$ cat config.mk
export PLATFORM = asap7
export DESIGN_NAME = rs232_avs_responder
export DESIGN_NICKNAME = d
export VERILOG_FILES = /design/src/rtl/rs232_avs_responder.sv
export SDC_FILE = /design/constraint.sdc
export NUM_CORES = 1
export LEC_CHECK = 0
export ABC_CLOCK_PERIOD_IN_PS = 360
export CAP_MARGIN = 20
export CELL_PAD_IN_SITES_DETAIL_PLACEMENT = 0
export CELL_PAD_IN_SITES_GLOBAL_PLACEMENT = 1
export CORE_ASPECT_RATIO = 1.4
export CORE_MARGIN = 1
export CORE_UTILIZATION = 51
export CORNER = BC
export CTS_BUF_LIST = BUFx8_ASAP7_75t_R BUFx16f_ASAP7_75t_R
export CTS_CLUSTER_DIAMETER = 8
export DETAILED_ROUTE_END_ITERATION = 7
export DONT_BUFFER_PORTS = 1
export PLACE_DENSITY_LB_ADDON = 0.1
export SKIP_LAST_GASP = 1
export SLEW_MARGIN = 20
export SYNTH_ARGS = -nofsm -noshare
export SYNTH_HDL_FRONTEND = slang
export SYNTH_SLANG_ARGS = --single-unit
export TNS_END_PERCENT = 10
$ cat constraint.sdc
# times in ps, capacitances in fF
create_clock -name avm_clk -period 360 [get_ports avm_clk]
set_clock_uncertainty 20 [all_clocks]
set_input_delay 72 -clock avm_clk [delete_from_list [all_inputs] [get_ports avm_clk]]
set_output_delay 72 -clock avm_clk [all_outputs]
set_load 10 [all_outputs]
$ cat src/rtl/rs232_avs_responder.sv
// rtl/rs232_avs_responder.sv - Avalon-MM responder modelling the RS232 UART RX/TX/STATUS map
// Host bytes feed RX reads; TX writes are emitted on the host side.
module rs232_avs_responder #(
  parameter int FIFO_DEPTH  = 16,
  parameter int WAIT_CYCLES = 1
) (
  input  logic        avm_clk,
  input  logic        avm_rst_n,
  input  logic [4:0]  avm_address,
  input  logic        avm_read,
  input  logic        avm_write,
  input  logic [31:0] avm_writedata,
  output logic [31:0] avm_readdata,
  output logic        avm_waitrequest,
  input  logic [7:0]  rx_in_data,
  input  logic        rx_in_valid,
  output logic        rx_in_ready,
  output logic [7:0]  tx_out_data,
  output logic        tx_out_valid,
  input  logic        tx_out_ready
);

  localparam int AW = $clog2(FIFO_DEPTH);
  localparam logic [AW:0] FULL_COUNT = (AW+1)'(FIFO_DEPTH);
  localparam logic [4:0] ADDR_RX     = 5'h00;
  localparam logic [4:0] ADDR_TX     = 5'h04;
  localparam logic [4:0] ADDR_STATUS = 5'h08;

  typedef enum logic [1:0] {ST_IDLE, ST_WAIT, ST_ACK} state_t;

  state_t      state, state_nxt;
  logic [3:0]  wait_cnt, wait_cnt_nxt;
  logic [4:0]  lat_addr;
  logic        lat_write;
  logic [7:0]  lat_data;
  logic [4:0]  acc_addr;
  logic        acc_write;
  logic        req, entering_ack, in_ack;
  logic        ack_rx_pop;
  logic [31:0] rd_value;
  logic [7:0]  status_byte;
  logic        tx_ovf, rx_unf;

  logic [7:0]  rx_mem [FIFO_DEPTH];
  logic [AW-1:0] rx_wr_ptr, rx_rd_ptr;
  logic [AW:0] rx_count;
  logic        rx_empty, rx_full, rx_push, rx_pop;

  logic [7:0]  tx_mem [FIFO_DEPTH];
  logic [AW-1:0] tx_wr_ptr, tx_rd_ptr;
  logic [AW:0] tx_count;
  logic        tx_full, tx_push_req, tx_push, tx_pop;

  logic        unused_wdata;
  assign unused_wdata = ^avm_writedata[31:8];

  assign req             = avm_read | avm_write;
  assign in_ack          = (state == ST_ACK);
  assign avm_waitrequest = ~in_ack;
  assign entering_ack    = (state_nxt == ST_ACK);

  // In IDLE the live bus is decoded so a zero-wait access can enter ACK directly.
  always_comb begin
    acc_addr  = lat_addr;
    acc_write = lat_write;
    if (state == ST_IDLE) begin
      acc_addr  = avm_address;
      acc_write = avm_write;
    end
  end

  always_ff @(posedge avm_clk) begin
    if (!avm_rst_n) begin
      state    <= ST_IDLE;
      wait_cnt <= 4'd0;
    end else begin
      state    <= state_nxt;
      wait_cnt <= wait_cnt_nxt;
    end
  end

  always_comb begin
    state_nxt    = state;
    wait_cnt_nxt = wait_cnt;
    case (state)
      ST_IDLE: begin
        if (req) begin
          if (WAIT_CYCLES == 0) begin
            state_nxt = ST_ACK;
          end else begin
            state_nxt    = ST_WAIT;
            wait_cnt_nxt = 4'(WAIT_CYCLES);
          end
        end
      end
      ST_WAIT: begin
        wait_cnt_nxt = wait_cnt - 4'd1;
        if (wait_cnt <= 4'd1) state_nxt = ST_ACK;
      end
      ST_ACK:  state_nxt = ST_IDLE;
      default: state_nxt = ST_IDLE;
    endcase
  end

  assign rx_empty    = (rx_count == '0);
  assign rx_full     = (rx_count == FULL_COUNT);
  assign tx_full     = (tx_count == FULL_COUNT);
  assign status_byte = {~rx_empty, ~tx_full, 1'b0, tx_ovf, rx_unf, 3'b000};

  always_comb begin
    rd_value = 32'h0;
    if (!acc_write) begin
      if (acc_addr == ADDR_RX && !rx_empty) rd_value = {24'h0, rx_mem[rx_rd_ptr]};
      else if (acc_addr == ADDR_STATUS)     rd_value = {24'h0, status_byte};
    end
  end

  always_ff @(posedge avm_clk) begin
    if (!avm_rst_n) begin
      lat_addr     <= 5'h0;
      lat_write    <= 1'b0;
      lat_data     <= 8'h0;
      avm_readdata <= 32'h0;
      ack_rx_pop   <= 1'b0;
    end else begin
      if (state == ST_IDLE && req) begin
        lat_addr  <= avm_address;
        lat_write <= avm_write;
        lat_data  <= avm_writedata[7:0];
      end
      // Only the bus pops RX, so non-empty at ACK entry still holds at the commit edge.
      if (entering_ack) begin
        avm_readdata <= rd_value;
        ack_rx_pop   <= !acc_write && (acc_addr == ADDR_RX) && !rx_empty;
      end else begin
        avm_readdata <= 32'h0;
        ack_rx_pop   <= 1'b0;
      end
    end
  end

  assign rx_pop      = in_ack & ack_rx_pop;
  assign rx_in_ready = ~rx_full | rx_pop;
  assign rx_push     = rx_in_valid & rx_in_ready;

  assign tx_out_valid = (tx_count != '0);
  assign tx_out_data  = tx_out_valid ? tx_mem[tx_rd_ptr] : 8'h00;
  assign tx_pop       = tx_out_valid & tx_out_ready;
  assign tx_push_req  = in_ack & lat_write & (lat_addr == ADDR_TX);
  assign tx_push      = tx_push_req & (~tx_full | tx_pop);

  always_ff @(posedge avm_clk) begin
    if (rx_push) rx_mem[rx_wr_ptr] <= rx_in_data;
    if (tx_push) tx_mem[tx_wr_ptr] <= lat_data;
  end

  always_ff @(posedge avm_clk) begin
    if (!avm_rst_n) begin
      rx_wr_ptr <= '0;
      rx_rd_ptr <= '0;
      rx_count  <= '0;
      tx_wr_ptr <= '0;
      tx_rd_ptr <= '0;
      tx_count  <= '0;
      tx_ovf    <= 1'b0;
      rx_unf    <= 1'b0;
    end else begin
      if (rx_push) rx_wr_ptr <= rx_wr_ptr + 1'b1;
      if (rx_pop)  rx_rd_ptr <= rx_rd_ptr + 1'b1;
      case ({rx_push, rx_pop})
        2'b10:   rx_count <= rx_count + 1'b1;
        2'b01:   rx_count <= rx_count - 1'b1;
        default: rx_count <= rx_count;
      endcase

      if (tx_push) tx_wr_ptr <= tx_wr_ptr + 1'b1;
      if (tx_pop)  tx_rd_ptr <= tx_rd_ptr + 1'b1;
      case ({tx_push, tx_pop})
        2'b10:   tx_count <= tx_count + 1'b1;
        2'b01:   tx_count <= tx_count - 1'b1;
        default: tx_count <= tx_count;
      endcase

      if (in_ack && lat_write && lat_addr == ADDR_STATUS) begin
        tx_ovf <= 1'b0;
        rx_unf <= 1'b0;
      end else begin
        if (tx_push_req && tx_full && !tx_pop) tx_ovf <= 1'b1;
        if (in_ack && !lat_write && lat_addr == ADDR_RX && !ack_rx_pop) rx_unf <= 1'b1;
      end
    end
  end

endmodule
$ cat asap7_excerpts/config.mk
# Some lines of asap7/config.mk
# A value set with ?= is a default, which the design's own settings replace.
export DONT_USE_CELLS          = *x1p*_ASAP7* *xp*_ASAP7*
export DONT_USE_CELLS          += SDF* ICG*
export IO_PLACER_H             ?= M4
export IO_PLACER_V             ?= M5
export MIN_ROUTING_LAYER       ?= M2
export MIN_CLK_ROUTING_LAYER   ?= M4
export MAX_ROUTING_LAYER       ?= M7
$ cat asap7_excerpts/tech.lef
# Some lines of asap7/lef/asap7_tech_1x_201209.lef
LAYER M2
  TYPE ROUTING ;
  DIRECTION HORIZONTAL ;
  WIDTH 0.018 ;
  PITCH 0.045 0.036 ;
END M2
LAYER M3
  TYPE ROUTING ;
  DIRECTION VERTICAL ;
  PITCH 0.036 ;
  WIDTH 0.018 ;
END M3
LAYER M4
  TYPE ROUTING ;
  DIRECTION HORIZONTAL ;
  PITCH 0.048 ;
  WIDTH 0.024 ;
END M4
LAYER M5
  TYPE ROUTING ;
  DIRECTION VERTICAL ;
  PITCH 0.048 ;
  WIDTH 0.024 ;
END M5
LAYER M6
  TYPE ROUTING ;
  DIRECTION HORIZONTAL ;
  PITCH 0.064 ;
  WIDTH 0.032 ;
END M6
LAYER M7
  TYPE ROUTING ;
  DIRECTION VERTICAL ;
  PITCH 0.064 ;
  WIDTH 0.032 ;
  TYPE ROUTING ;
  DIRECTION VERTICAL ;
END M7
# Some lines of asap7/lef/asap7sc7p5t_28_R_1x_220121a.lef
SITE asap7sc7p5t
  CLASS CORE ;
  SIZE 0.054 BY 0.270 ;
END asap7sc7p5t
$ cat asap7_excerpts/setRC.tcl
# Some lines of asap7/setRC.tcl
# kohm/um and fF/um, for estimates until the routed wires are extracted.
set_layer_rc -layer M2 -resistance 4.62311E-02 -capacitance 1.84542E-01
set_layer_rc -layer M3 -resistance 3.63251E-02 -capacitance 1.53955E-01
set_layer_rc -layer M4 -resistance 2.03083E-02 -capacitance 1.89434E-01
set_layer_rc -layer M5 -resistance 1.93005E-02 -capacitance 1.71593E-01
set_layer_rc -layer M6 -resistance 1.18619E-02 -capacitance 1.76146E-01
set_layer_rc -layer M7 -resistance 1.25311E-02 -capacitance 1.47030E-01
set_wire_rc -signal -resistance 3.23151E-02 -capacitance 1.73323E-01
set_wire_rc -clock -resistance 5.13971E-02 -capacitance 1.44549E-01
$ cat asap7_excerpts/cells.lib
/* An excerpt, not the whole library; the values are those that the flow read. It holds, for a
   selection of cell families, the type with the most total area after synthesis of the first run.
   Some cells of the worst setup path after layout of the first run are included. Delay tables are
   given for some arcs of that path, cut to the rows and columns near its slews and loads. Of an
   arc's conditions, only those that set its delay on the path are kept. Further tables are
   examples, with their first few index points only. Units and nominal conditions, the same in each
   file, are given once. Everything else is left out. */
/* asap7/lib/NLDM/asap7sc7p5t_AO_RVT_FF_nldm_211120.lib.gz */
library (asap7sc7p5t_AO_RVT_FF_nldm_211120) {
  delay_model : table_lookup;
  capacitive_load_unit (1,ff);
  leakage_power_unit : "1pW";
  time_unit : "1ps";
  voltage_unit : "1V";
  nom_temperature : 0;
  nom_voltage : 0.77;
  operating_conditions (PVT_0P77V_0C) {
    process : 1;
    temperature : 0;
    voltage : 0.77;
  }
  cell (AOI21x1_ASAP7_75t_R) {
    area : 0.11664;
    leakage_power () {
      value : 80.7926;
    }
    pin (Y) {
      direction : output;
      function : "(!A1 * !B) + (!A2 * !B)";
    }
    pin (A1) {
      direction : input;
      capacitance : 1.23979;
      rise_capacitance : 1.22328;
      fall_capacitance : 1.23979;
    }
    pin (A2) {
      direction : input;
      capacitance : 1.08977;
      rise_capacitance : 1.08884;
      fall_capacitance : 1.08977;
    }
    pin (B) {
      direction : input;
      capacitance : 1.24162;
      rise_capacitance : 1.24162;
      fall_capacitance : 1.23913;
    }
  }
}
/* asap7/lib/NLDM/asap7sc7p5t_INVBUF_RVT_FF_nldm_220122.lib.gz */
library (asap7sc7p5t_INVBUF_RVT_FF_nldm_211120) {
  lu_table_template (delay_template_7x7_x1) {
    variable_1 : input_net_transition;
    variable_2 : total_output_net_capacitance;
  }
  cell (BUFx4f_ASAP7_75t_R) {
    area : 0.11664;
    pin (Y) {
      direction : output;
      function : "A";
      timing () {
        related_pin : "A";
        timing_sense : positive_unate;
        timing_type : combinational;
        cell_fall (delay_template_7x7_x1) {
          index_1 ("20, 40");
          index_2 ("11.52, 23.04, 46.08");
          values ( \
            "23.497, 30.4303, 44.0261", \
            "28.3201, 35.3996, 48.9658" \
          );
        }
      }
    }
    pin (A) {
      direction : input;
      capacitance : 1.08995;
      rise_capacitance : 1.08995;
      fall_capacitance : 1.08939;
    }
  }
}
/* asap7/lib/NLDM/asap7sc7p5t_OA_RVT_FF_nldm_211120.lib.gz */
library (asap7sc7p5t_OA_RVT_FF_nldm_211120) {
  lu_table_template (delay_template_7x7_x1) {
    variable_1 : input_net_transition;
    variable_2 : total_output_net_capacitance;
  }
  cell (OA211x2_ASAP7_75t_R) {
    area : 0.11664;
    pin (Y) {
      direction : output;
      function : "(A1 * B * C) + (A2 * B * C)";
      timing () {
        related_pin : "B";
        timing_sense : positive_unate;
        timing_type : combinational;
        when : "(A1 * A2 * C)";
        cell_fall (delay_template_7x7_x1) {
          index_1 ("20, 40, 80, 160");
          index_2 ("1.44, 2.88");
          values ( \
            "30.2822, 33.1619", \
            "37.2423, 40.0897", \
            "48.6831, 51.7503", \
            "65.2794, 68.6959" \
          );
        }
      }
    }
    pin (A1) {
      direction : input;
      capacitance : 0.541166;
      rise_capacitance : 0.536639;
      fall_capacitance : 0.541166;
    }
    pin (A2) {
      direction : input;
      capacitance : 0.570419;
      rise_capacitance : 0.570067;
      fall_capacitance : 0.570419;
    }
    pin (B) {
      direction : input;
      capacitance : 0.437017;
      rise_capacitance : 0.437017;
      fall_capacitance : 0.430291;
    }
    pin (C) {
      direction : input;
      capacitance : 0.447261;
      rise_capacitance : 0.447261;
      fall_capacitance : 0.439142;
    }
  }
  cell (OA21x2_ASAP7_75t_R) {
    area : 0.10206;
    leakage_power () {
      value : 118.393;
    }
    pin (Y) {
      direction : output;
      function : "(A1 * B) + (A2 * B)";
      timing () {
        related_pin : "A1";
        timing_sense : positive_unate;
        timing_type : combinational;
        cell_fall (delay_template_7x7_x1) {
          index_1 ("10, 20");
          index_2 ("2.88, 5.76, 11.52");
          values ( \
            "20.5361, 24.6566, 31.9028", \
            "22.7275, 26.8179, 34.0033" \
          );
        }
      }
    }
    pin (A1) {
      direction : input;
      capacitance : 0.618357;
      rise_capacitance : 0.61012;
      fall_capacitance : 0.618357;
    }
    pin (A2) {
      direction : input;
      capacitance : 0.64849;
      rise_capacitance : 0.64849;
      fall_capacitance : 0.648421;
    }
    pin (B) {
      direction : input;
      capacitance : 0.636321;
      rise_capacitance : 0.636321;
      fall_capacitance : 0.629252;
    }
  }
}
/* asap7/lib/NLDM/asap7sc7p5t_SIMPLE_RVT_FF_nldm_211120.lib.gz */
library (asap7sc7p5t_SIMPLE_RVT_FF_nldm_250407) {
  lu_table_template (delay_template_7x7) {
    variable_1 : input_net_transition;
    variable_2 : total_output_net_capacitance;
  }
  power_lut_template (power_template_7x7) {
    variable_1 : input_transition_time;
    variable_2 : total_output_net_capacitance;
  }
  cell (AND3x1_ASAP7_75t_R) {
    area : 0.08748;
    pin (Y) {
      direction : output;
      function : "(A * B * C)";
      timing () {
        related_pin : "B";
        timing_sense : positive_unate;
        timing_type : combinational;
        cell_fall (delay_template_7x7) {
          index_1 ("5, 10, 20");
          index_2 ("0.72, 1.44");
          values ( \
            "10.8454, 12.7687", \
            "12.4947, 14.4225", \
            "15.1641, 17.1399" \
          );
        }
      }
    }
    pin (A) {
      direction : input;
      capacitance : 0.653322;
      rise_capacitance : 0.652422;
      fall_capacitance : 0.653322;
    }
    pin (B) {
      direction : input;
      capacitance : 0.612447;
      rise_capacitance : 0.612447;
      fall_capacitance : 0.601276;
    }
    pin (C) {
      direction : input;
      capacitance : 0.645417;
      rise_capacitance : 0.645417;
      fall_capacitance : 0.633478;
    }
  }
  cell (NAND2x1_ASAP7_75t_R) {
    area : 0.08748;
    cell_leakage_power : 73.0228;
    leakage_power () {
      value : 73.0228;
    }
    pin (Y) {
      direction : output;
      function : "(!A) + (!B)";
      internal_power () {
        related_pin : "B";
        rise_power (power_template_7x7) {
          index_1 ("5, 10");
          index_2 ("0.72, 1.44, 2.88");
          values ( \
            "0.258992, 0.283162, 0.305277", \
            "0.236216, 0.257186, 0.281577" \
          );
        }
      }
    }
    pin (A) {
      direction : input;
      capacitance : 1.07898;
      rise_capacitance : 1.07898;
      fall_capacitance : 1.04531;
    }
    pin (B) {
      direction : input;
      capacitance : 1.08055;
      rise_capacitance : 1.07894;
      fall_capacitance : 1.08055;
    }
  }
  cell (OR3x1_ASAP7_75t_R) {
    area : 0.08748;
    pin (Y) {
      direction : output;
      function : "(A) + (B) + (C)";
      timing () {
        related_pin : "C";
        timing_sense : positive_unate;
        timing_type : combinational;
        cell_fall (delay_template_7x7) {
          index_1 ("5, 10, 20");
          index_2 ("0.72, 1.44, 2.88");
          values ( \
            "19.7481, 22.3152, 26.5745", \
            "20.6325, 23.1986, 27.4568", \
            "22.3352, 24.8895, 29.1497" \
          );
        }
      }
    }
    pin (A) {
      direction : input;
      capacitance : 0.653695;
      rise_capacitance : 0.653695;
      fall_capacitance : 0.652467;
    }
    pin (B) {
      direction : input;
      capacitance : 0.613187;
      rise_capacitance : 0.60146;
      fall_capacitance : 0.613187;
    }
    pin (C) {
      direction : input;
      capacitance : 0.646268;
      rise_capacitance : 0.633163;
      fall_capacitance : 0.646268;
    }
  }
}
/* asap7/lib/NLDM/asap7sc7p5t_SEQ_RVT_FF_nldm_220123.lib */
library (asap7sc7p5t_SEQ_RVT_FF_nldm_220123) {
  lu_table_template (delay_template_7x7) {
    variable_1 : input_net_transition;
    variable_2 : total_output_net_capacitance;
  }
  power_lut_template (passive_power_template_7x1) {
    variable_1 : input_transition_time;
  }
  cell (DFFHQNx1_ASAP7_75t_R) {
    area : 0.2916;
    leakage_power () {
      value : 150.698;
    }
    pin (QN) {
      direction : output;
      function : "IQN";
      timing () {
        related_pin : "CLK";
        timing_sense : non_unate;
        timing_type : rising_edge;
        cell_fall (delay_template_7x7) {
          index_1 ("10, 20");
          index_2 ("1.44, 2.88, 5.76, 11.52");
          values ( \
            "37.3171, 43.095, 51.954, 66.7169", \
            "40.0331, 45.8049, 54.6668, 69.46" \
          );
        }
      }
    }
    pin (CLK) {
      direction : input;
      capacitance : 0.52201;
      rise_capacitance : 0.517449;
      fall_capacitance : 0.52201;
      internal_power () {
        when : "(!D * !QN)";
        fall_power (passive_power_template_7x1) {
          index_1 ("5, 10, 20");
          values ( \
            "0.729938, 0.724046, 0.718802" \
          );
        }
      }
    }
    pin (D) {
      direction : input;
      capacitance : 0.62135;
      rise_capacitance : 0.62135;
      fall_capacitance : 0.619256;
    }
    ff (IQN,IQNN) {
      clocked_on : "CLK";
      next_state : "!D";
    }
  }
}
# ---- Yosys cells after proc, flatten, opt, wreduce, memory -nomap -nowiden
# Memories as Yosys holds them, arrays and structs flattened. A register that Yosys moved wholly into a read port is not among the register bits.
# Index checks and enable logic that the tools add are counted.
dict set report totals {
  reg_bits 81
  ram_bits 256
  input_bits 51
  wordCells 105
  mem_count 2
}
# memory depth word_bits read_ports rd_ports_with_merged_regs write_ports line
set mem_list {}
lappend mem_list {rx_mem 16 8 1 1 1 44} ;# logic [7:0] rx_mem [FIFO_DEPTH];
lappend mem_list {tx_mem 16 8 1 1 1 49} ;# logic [7:0] tx_mem [FIFO_DEPTH];
dict set report op_classes {
  add_sub_neg 9
  n_lt_le_gt_ge 1
  n_eq_ne 13
  mux 20
  bitwise 15
  n_reduce_logical 29
}
# operator count
set op_table {}
lappend op_table {{$mux W8} 3}
lappend op_table {{$mux W4} 5}
lappend op_table {{$pmux W5 S2} 2}
lappend op_table {{$add A4 B1 Y4 const B} 4}
lappend op_table {{$logic_not A5 Y1} 3}
lappend op_table {{$logic_and A1 B1 Y1} 11}
lappend op_table {{$add A5 B1 Y5 const B} 2}
lappend op_table {{$eq A5 B4 Y1 const B} 2}
lappend op_table {{$eq A5 B5 Y1 const B} 2}
lappend op_table {{$sub A5 B1 Y5 const B} 2}
lappend op_table {{$eq A2 B2 Y1 const B} 4}
lappend op_table {{$pmux W4 S2} 1}
lappend op_table {{$and A1 B1 Y1} 6}
lappend op_table {{$eq A2 B1 Y1 const B} 3}
lappend op_table {{$not A1 Y1} 6}
lappend op_table {{$reduce_bool A2 Y1} 3}
lappend op_table {{$eq A5 B3 Y1 const B} 1}
lappend op_table {{$logic_not A1 Y1} 5}
lappend op_table {{$mux W1} 5}
lappend op_table {{$mux W5} 1}
lappend op_table {{$reduce_bool A5 Y1} 1}
lappend op_table {{$le A4 B1 Y1 const B} 1}
lappend op_table {{$mux W2} 2}
lappend op_table {{$pmux W2 S2} 1}
lappend op_table {{8 further kinds} 11}

# ---- Logic depth before layout (Yosys ltp)
# Gate-level depths: netlist of the first run.
dict set report logic_depth {
  depth_word 6
  mapped_depth 13
  depth_no_buf 12
}

# ---- Least setup slack after synthesis of the first run
# OpenSTA, ideal clock, no wires.
dict set report synth_path {
  path_type {input to register}
  from {input port tx_out_ready}
  to {register tx_count[3]}
  setup_time_ps 15.0
  arrival_time_ps 280.3
  path_slack_ps 44.7
  cell_stages 12
  cell_sequence {INVx1 > OR2x2 > AO21x1 > INVx1 > FAx1 > INVx1 > FAx1 > INVx1 > AND5x1 > AO21x1 > XNOR2x2 > AND2x2}
}
dict set report synth_between {
  elab_chain_len 5
  elab_cells_between_ends 7
}
# element line
set synth_lines {}
lappend synth_lines {{start: declaration} 20} ;# input logic tx_out_ready
lappend synth_lines {{$and A1 B1 Y1 (*)} 148} ;# assign tx_pop = tx_out_valid & tx_out_ready;
lappend synth_lines {{$or A1 B1 Y1} 150} ;# assign tx_push = tx_push_req & (~tx_full | tx_pop);
lappend synth_lines {{$and A1 B1 Y1} 150}
lappend synth_lines {{$eq A2 B1 Y1 / $eq A2 B2 Y1 (equally long branches)} 178} ;# case ({tx_push, tx_pop})
lappend synth_lines {{$pmux W5 S2 / $reduce_bool A2 Y1 (equally long branches)} n/a}
lappend synth_lines {{end signal: assignment} 179} ;# 2'b10: tx_count <= tx_count + 1'b1;
lappend synth_lines {{end signal: assignment} 180} ;# 2'b01: tx_count <= tx_count - 1'b1;
lappend synth_lines {{end signal: assignment} 181} ;# default: tx_count <= tx_count;
lappend synth_lines {{end: declaration} 51} ;# logic [AW:0] tx_count;
# Mark *: on every way between the ends. The rest lies on a longest branch, timed or not.
# A chain may end at the register's enable or synchronous reset.

# ---- Cells and area after synthesis of the first run, for the excerpt's cell types
# cell count total_area_um2
set synth_cells_by_type {}
lappend synth_cells_by_type {DFFHQNx1 321 93.604}
lappend synth_cells_by_type {NAND2x1 326 28.518}
lappend synth_cells_by_type {OA21x2 184 18.779}
lappend synth_cells_by_type {OA211x2 143 16.680}
lappend synth_cells_by_type {AOI21x1 97 11.314}
lappend synth_cells_by_type {AND3x1 84 7.348}
lappend synth_cells_by_type {OR3x1 69 6.036}
lappend synth_cells_by_type {BUFx4f 7 0.816}
lappend synth_cells_by_type {{other types (31)} 544 43.419}
lappend synth_cells_by_type {{all cells} 1775 226.515}

# ---- Slew, load and delay along the final worst setup path of the first run
# Extracted parasitics: loads include the wires, and delays are computed at the effective capacitance, not at the whole load.
dict set report layout_path_start {
  path_type {register to output}
  launch_clock_arrival_ps 66.3
}
# cell arc edges wire_delay_in_ps input_transition_ps output_load_fF cell_delay_ps
set layout_arcs {}
lappend layout_arcs {DFFHQNx1 CLK->QN rise->fall 0.0 13.8 3.30 45.3}
lappend layout_arcs {BUFx4f A->Y fall->fall 0.2 27.4 22.77 24.9}
lappend layout_arcs {OA211x2 B->Y fall->fall 15.7 58.5 0.74 41.1}
lappend layout_arcs {OR3x1 C->Y fall->fall 0.1 10.2 1.19 22.3}
lappend layout_arcs {AND3x1 B->Y fall->fall 0.2 12.6 1.36 14.8}
lappend layout_arcs {OA21x2 A1->Y fall->fall 0.3 10.2 10.59 29.2}
dict set report layout_path_end {
  arrival_time_ps 262.9
  required_ps 268.0
  path_slack_ps 5.1
}

==> run_results.csv, run 1 <==
group,metric,value,unit
run_status,status,"completed",
placement,dp_hpwl,3010,um
logic_synthesis,async_flop_share,0,%
power,ir_worst_vdd,5.60,mV
worst_setup_path,critPathSlowestCell,"DFFHQNx1",
worst_setup_path,path_cells,"BUFx4f > OA211x2 > OR3x1 > AND3x1 > OA21x2",
final_layout,finish.utilization,52.2,%
cts,cts_root_buf,"BUFx8",
global_routing,grt_pass1_wl,6890,um
placement,port_buffers,0,
die,start_util,51.3,%
worst_setup_path,crit_path_end_kind,"output pin",
detailed_routing,num_vias,14200,
logic_synthesis,yosysSeqAreaShare,41.3,%
final_layout,syn_to_final_growth,1.74,%
sta,slew_headroom,51.2,%
power,cellLeakagePower,159,nW
sta,worst_slew_pin_slew,156,ps
die,ios,94,
die,core-area,441,sq um
die,die-area,534,sq um
cts,cts_sinks,321,
die,die_h,26.9,um
global_routing,grt_usage,10.0,%
worst_setup_path,critical-path-max-stage-delay,45,ps
placement,place_inst,1839,
die,row_count,92,
sta,fin_crit,355,ps
final_layout,fin_cells,1905,
worst_setup_path,criticalPathCategory,"register to output pin",
global_routing,grt_pass1_vias,12800,
logic_synthesis,synth-seq-cells,321,
sta,setup_viol,0,
power,total_power,3.85,mW
detailed_routing,viasPerCell,7.44,
run,drv_cap,0,
worst_hold_path,hold_class,"primary input to register",
worst_setup_path,worstSetupStartpointType,"register",
worst_setup_path,critical_path_arrival,263,ps
power,powerDensity,16700,mW/mm^2
logic_synthesis,ys_warn_count,1,
detailed_routing,drtAntennaViolNets,0,
detailed_routing,firstDrtPassIters,4,
sta,max_freq,2.82,GHz
sta,slew_viol_final,0,
placement,routabilityCongestion,0.553,
worst_hold_path,hold_start,"avm_address[1]",
logic_synthesis,synth_ff_type,"DFFHQNx1",
global_routing,grt_max_degree,57,
logic_synthesis,syn_inst,1775,
logic_synthesis,yosysTopAreaCell,"DFFHQNx1",
die,die_w,19.8,um
cts,clk_pin_slew_worst_paths,16,ps
sta,finalHoldViolations,0,
worst_setup_path,cp_max_fo,32,
cts,cts_buffers,19,
cts,clk_path_buf_depth,3,
final_layout,num-nets-final,1765,
detailed_routing,wirelength,4520,um
sta,min_period_over_period,98.6,%
logic_synthesis,yosys-top-cells-area,"DFFHQNx1 (41%), NAND2x1 (13%), OA21x2 (8.3%)",
cts,clock_latency,69,ps
final_layout,drive_gt1_share,31.3,%
logic_synthesis,syn-cell-area,227,sq um
detailed_routing,post_drt_wl_per_cell,2.37,um
logic_synthesis,avgSynthCellArea,0.128,sq um
final_layout,diodes,0,
worst_setup_path,r2r_start,"lat_write",
logic_synthesis,synth_top_area_share,41.3,%
cts,cts-htree-levels,1,
detailed_routing,drt_iter0_drc,308,
cts,cts_tree,"done",
logic_synthesis,synth_cell_types,39,
worst_setup_path,required,268,ps
detailed_routing,drc,0,
global_routing,grt-ovfl-total,0,
sta,rsz0062_at_grt,"yes",
-- cells in the final DEF, fill, tap and decap left out, drive strengths merged, types with 6 or more instances in the layout --
cell,synthesis,routed
BUF,165,78
OAI21,8,8
NAND2,328,328
XNOR2,9,9
OA21,184,184
TIELO,1,24
INV,175,185
AND2,92,92
OR4,20,20
AND5,7,7
OA211,143,143
AND3,85,85
NOR2,8,8
OR2,6,6
OR3,71,71
AO21,20,20
AND4,19,19
AOI21,97,97
DFFHQN,321,321
-- through the flow --
| stage | hold slack, ps | setup WS, ps | area [sq um] | TNS [ps] |
|---|---|---|---|---|
| after floorplan | 15.2 | 44.7 | 228 | 0 |
| after global placement | 15.9 | 33.5 | 220 | 0 |
| after detailed placement | 16.3 | 33.9 | 220 | 0 |
| after CTS | 0.936 | 0.119 | 230 | 0 |
| after global routing | 0.0567 | -3.09 | 230 | -17.9 |
| final | 3.31 | 5.08 | 230 | 0 |
-- metal layers --
layer	wire, um	part of all wire (%)	GRT usage [%]
M7	0	0	0
M2	1770	39	22.3
M3	2380	53	22.4
M5	120	2.7	2.09
M4	254	5.6	1.57
M6	0	0	0
-- cells by family after synthesis --
logic type	count (synthesis)	synth area share [%]
AOI/OAI and AO/OA	455	22.1
xor gates and xnor gates	13	0.920
adders and majority gates	4	0.360
buffers and inverters	340	10.0
DFF	321	41.3
other	1	0.0193
and+or+nand+nor	641	25.3
-- critical path: cells and delay by family (launching register included) --
family / cells / cell delay (ps)
buf+inv: 1 / 25
flops: 1 / 45
compound gates: 2 / 70
simple gates: 2 / 37
-- area by class of cell --
cell class	count	area [sq um]
clock inverters	10	0.729
fillers	2336	211
inverters	175	7.77
well taps	184	5.37
flip-flops and latches	321	93.6
clock buffers	22	6.33
multi-input cells	1113	110
tie cells	24	1.05
repair buffers	56	5.34
-- synthesized netlist by cell type (all sizes together), types with 4 or more instances --
master	n
AND2	92
AND3	85
AND4	19
AND5	7
AO21	20
AOI21	97
BUF	165
DFFHQN	321
FA	4
INV	175
NAND2	328
NOR2	8
OA21	184
OA211	143
OAI21	8
OR2	6
OR3	71
OR4	20
OR5	4
XNOR2	9
XOR2	4
-- report_power, final --
group	switching, mW	internal, mW
logic	0.590	0.582
registers	0.143	1.53
clock network	0.493	0.507
total	1.23	2.62
-- final timing paths --
path	endpoint	slack (ps)	depth (start not counted)
hold reg to reg	tx_mem[3][1]	16	1
setup reg to reg	tx_count[3]	44	12
setup / recovery	tx_out_data[7]	5	5
hold / removal	lat_addr[1]	3	2
-- flip-flops by register name, indices dropped and copies added, names as in the netlist, 2 cells and up, named ones only --
signal,flops
lat_addr,5
rx_wr_ptr,4
state,2
tx_rd_ptr,4
tx_mem,128
avm_readdata,8
rx_rd_ptr,4
rx_count,5
rx_mem,128
wait_cnt,4
lat_data,8
tx_count,5
tx_wr_ptr,4
-- timing repair --
item	CTS	global route
cloned	0	1
setup buffers	5	0
setup endpoints to repair	8	8
pin swaps	0	8
resized for setup	3	12
endpoints found under the hold margin	179	4
hold buffers	24	4
Note: power is estimated with default switching activity, not from simulation.
==> inputs of run 2 (changes only) <==
--- a/config.mk
+++ b/config.mk
@@ -5,11 +5,11 @@
 export SDC_FILE = /design/constraint.sdc
 export NUM_CORES = 1
 export LEC_CHECK = 0
+export ABC_AREA = 1
 export ABC_CLOCK_PERIOD_IN_PS = 360
-export CAP_MARGIN = 20
+export CAP_MARGIN = 40
 export CELL_PAD_IN_SITES_DETAIL_PLACEMENT = 0
 export CELL_PAD_IN_SITES_GLOBAL_PLACEMENT = 1
-export CORE_ASPECT_RATIO = 1.4
 export CORE_MARGIN = 1
 export CORE_UTILIZATION = 51
 export CORNER = BC
==> run_results.csv, run 2 <==
group,metric,value,unit
power,switching_share,34.6,%
global_routing,grt_max_degree,43,
final_layout,regArea,93.6,sq um
sta,rsz0062_at_grt,"yes",
placement,place_inst,2017,
sta,slew_headroom,49.2,%
power,comb_power_share,25.6,%
global_routing,grt_pass1_wl,7460,um
power,intPower,2.68,mW
placement,port_buffers,0,
die,die_w,23.6,um
logic_synthesis,synth_cell_types,33,
detailed_routing,wl_m3,2580,um
detailed_routing,drtAntennaViolNets,0,
final_layout,drive_gt1_share,15.6,%
detailed_routing,viasPerCell,7.23,
sta,slew_viol_final,0,
final_layout,layout_commonest_cell,"OAI21x1",
power,total_power,4.09,mW
logic_synthesis,avgSynthCellArea,0.124,sq um
detailed_routing,firstDrtPassIters,3,
power,cellLeakagePower,168,nW
global_routing,grt_pass1_vias,14200,
sta,min_period_over_period,99.7,%
final_layout,syn_to_final_growth,8.56,%
sta,setup_viol,0,
global_routing,grt-ovfl-total,0,
die,core-area,460,sq um
logic_synthesis,yosysTopAreaCell,"DFFHQNx1",
final_layout,multiInputGateArea,120,sq um
logic_synthesis,synth_top_area_share,39.3,%
die,die_h,23.6,um
power,pwr-share-seq,37.8,%
cts,cts-htree-levels,1,
cts,cts_tree,"done",
final_layout,nFillCells,2453,
final_layout,finalInstanceArea,259,sq um
worst_setup_path,critical_path_arrival,267,ps
final_layout,top_regs,"rx_mem: 128 flops, tx_mem: 128 flops",
worst_setup_path,criticalPathCategory,"register to output pin",
cts,clk_path_buf_depth,3,
worst_hold_path,hold_class,"primary input to register",
sta,whs,1.97,ps
detailed_routing,post_drt_wl_per_cell,2.27,um
final_layout,layout_common_cells,"OAI21x1 (384), DFFHQNx1 (319), INVx1 (277), AO21x1 (234), NAND2x1 (209)",
die,start_util,51.8,%
die,ios,94,
worst_setup_path,cp_max_fo,20,
final_layout,num-nets-final,2004,
power,ir_worst_vdd,9.00,mV
cts,cts_root_buf,"BUFx8",
logic_synthesis,yosys-top-cells-area,"DFFHQNx1 (39%), OAI21x1 (19%), AO21x1 (8.6%)",
power,p_sw,1.42,mW
logic_synthesis,synth_most_common_cell,"OAI21x1",
detailed_routing,drc,0,
power,powerDensity,15800,mW/mm^2
run_status,status,"completed",
die,row_count,79,
detailed_routing,num_vias,15400,
sta,finalHoldViolations,0,
worst_setup_path,worstSetupStartpointType,"register",
logic_synthesis,yosys-top-cells-count,"OAI21x1 (384), DFFHQNx1 (321), INVx1 (276)",
logic_synthesis,synth_ff_type,"DFFHQNx1",
global_routing,grt_usage,10.4,%
placement,routabilityCongestion,0.548,
logic_synthesis,async_flop_share,0,%
logic_synthesis,ys_warn_count,1,
power,clock_power_share,36.5,%
cts,clock_latency,79,ps
cts,cts_buffers,28,
detailed_routing,wl_m4,233,um
sta,max_freq,2.79,GHz
worst_setup_path,required,268,ps
run,drv_cap,0,
detailed_routing,wirelength,4830,um
logic_synthesis,yosysSeqAreaShare,39.3,%
worst_setup_path,crit_path_end_kind,"output pin",
logic_synthesis,synth-seq-cells,321,
cts,cts_sinks,321,
logic_synthesis,syn_inst,1921,
placement,dp_hpwl,3090,um
detailed_routing,wl_m2,1910,um
final_layout,diodes,0,
sta,worst_slew_pin_slew,163,ps
detailed_routing,drt_iter0_drc,282,
logic_synthesis,syn-cell-area,238,sq um
cts,clk_pin_slew_worst_paths,14,ps
placement,postPlaceCellArea,238,sq um
final_layout,fin_cells,2129,
die,die-area,557,sq um
sta,fin_crit,359,ps
run 2: stage by stage:
step | setup slack (ps) | TNS (ps) | utilization, %
after floorplan | 77.5 | 0 | -
after global placement | 59.1 | 0 | 51.7
after detailed placement | 58.8 | 0 | 51.8
after CTS | 2.01 | 0 | 56.2
after global routing | -4.70 | -31.8 | 56.3
final | 1.12 | 0 | 56.3
run 2: layout make-up:
type | instances | share of cell area (%)
multi-input cells | 1173 | 46.4
inverters | 284 | 4.89
repair buffers | 117 | 4.30
flip-flops and latches | 321 | 36.2
clock inverters | 22 | 2.48
tie cells | 24 | 0.406
clock buffers | 30 | 3.50
well taps | 158 | 1.78
run 2: cell families (layout without fill, tap and decap cells):
group	count (synthesis)	in the layout	synth area share, %
adders and majority gates	4	4	0.343
DFF	321	321	39.3
and+or+nand+nor	403	403	15.6
AOI/OAI and AO/OA	763	763	34.3
xor gates and xnor gates	3	3	0.202
buffers and inverters	426	453	10.3
other	1	24	0.0184
run 2: final timing paths:
path	from	to	slack (ps)	depth (start not counted)
worst min-delay path	rx_in_data[1]	rx_mem[14][1]	2	3
worst min register to register	rx_unf	rx_unf	16	1
worst max-delay path	register	tx_out_data[6]	1	7
worst max register to register	state[0]	tx_mem[0][2]	56	10
run 2: critical path, cell delays in order (launching register included):
cell,delay (ps)
DFFHQNx2,56
BUFx6f,28
AO21x1,21
AO21x1,17
AOI21x1,12
OAI21x1,11
AOI21x1,13
BUFx6f,21
run 2: routing by layer:
| metal | part of all wire (%) | GRT usage, % |
|---|---|---|
| M2 | 40 | 23.3 |
| M3 | 53 | 23.4 |
| M4 | 4.8 | 1.45 |
| M5 | 2.1 | 1.71 |
| M6 | 0 | 0 |
| M7 | 0 | 0 |
run 2: power by group through the flow:
stage | Clock, mW | Sequential, mW | Combinational (mW)
floorplan | 0 | 1.58 | 0.896
global placement | 0 | 1.60 | 0.971
detailed placement | 0 | 1.60 | 0.981
CTS | 1.51 | 1.55 | 1.04
global route | 1.55 | 1.55 | 1.10
finish | 1.50 | 1.55 | 1.05
run 2: timing repair:
action / 4_1_cts / 5_1_grt
hold buffers: 54 / 0
setup endpoints to repair: 8 / 9
setup buffers: 3 / 0
cloned: 1 / 2
gates resized for setup: 10 / 6
hold endpoints to repair: 54 / 0
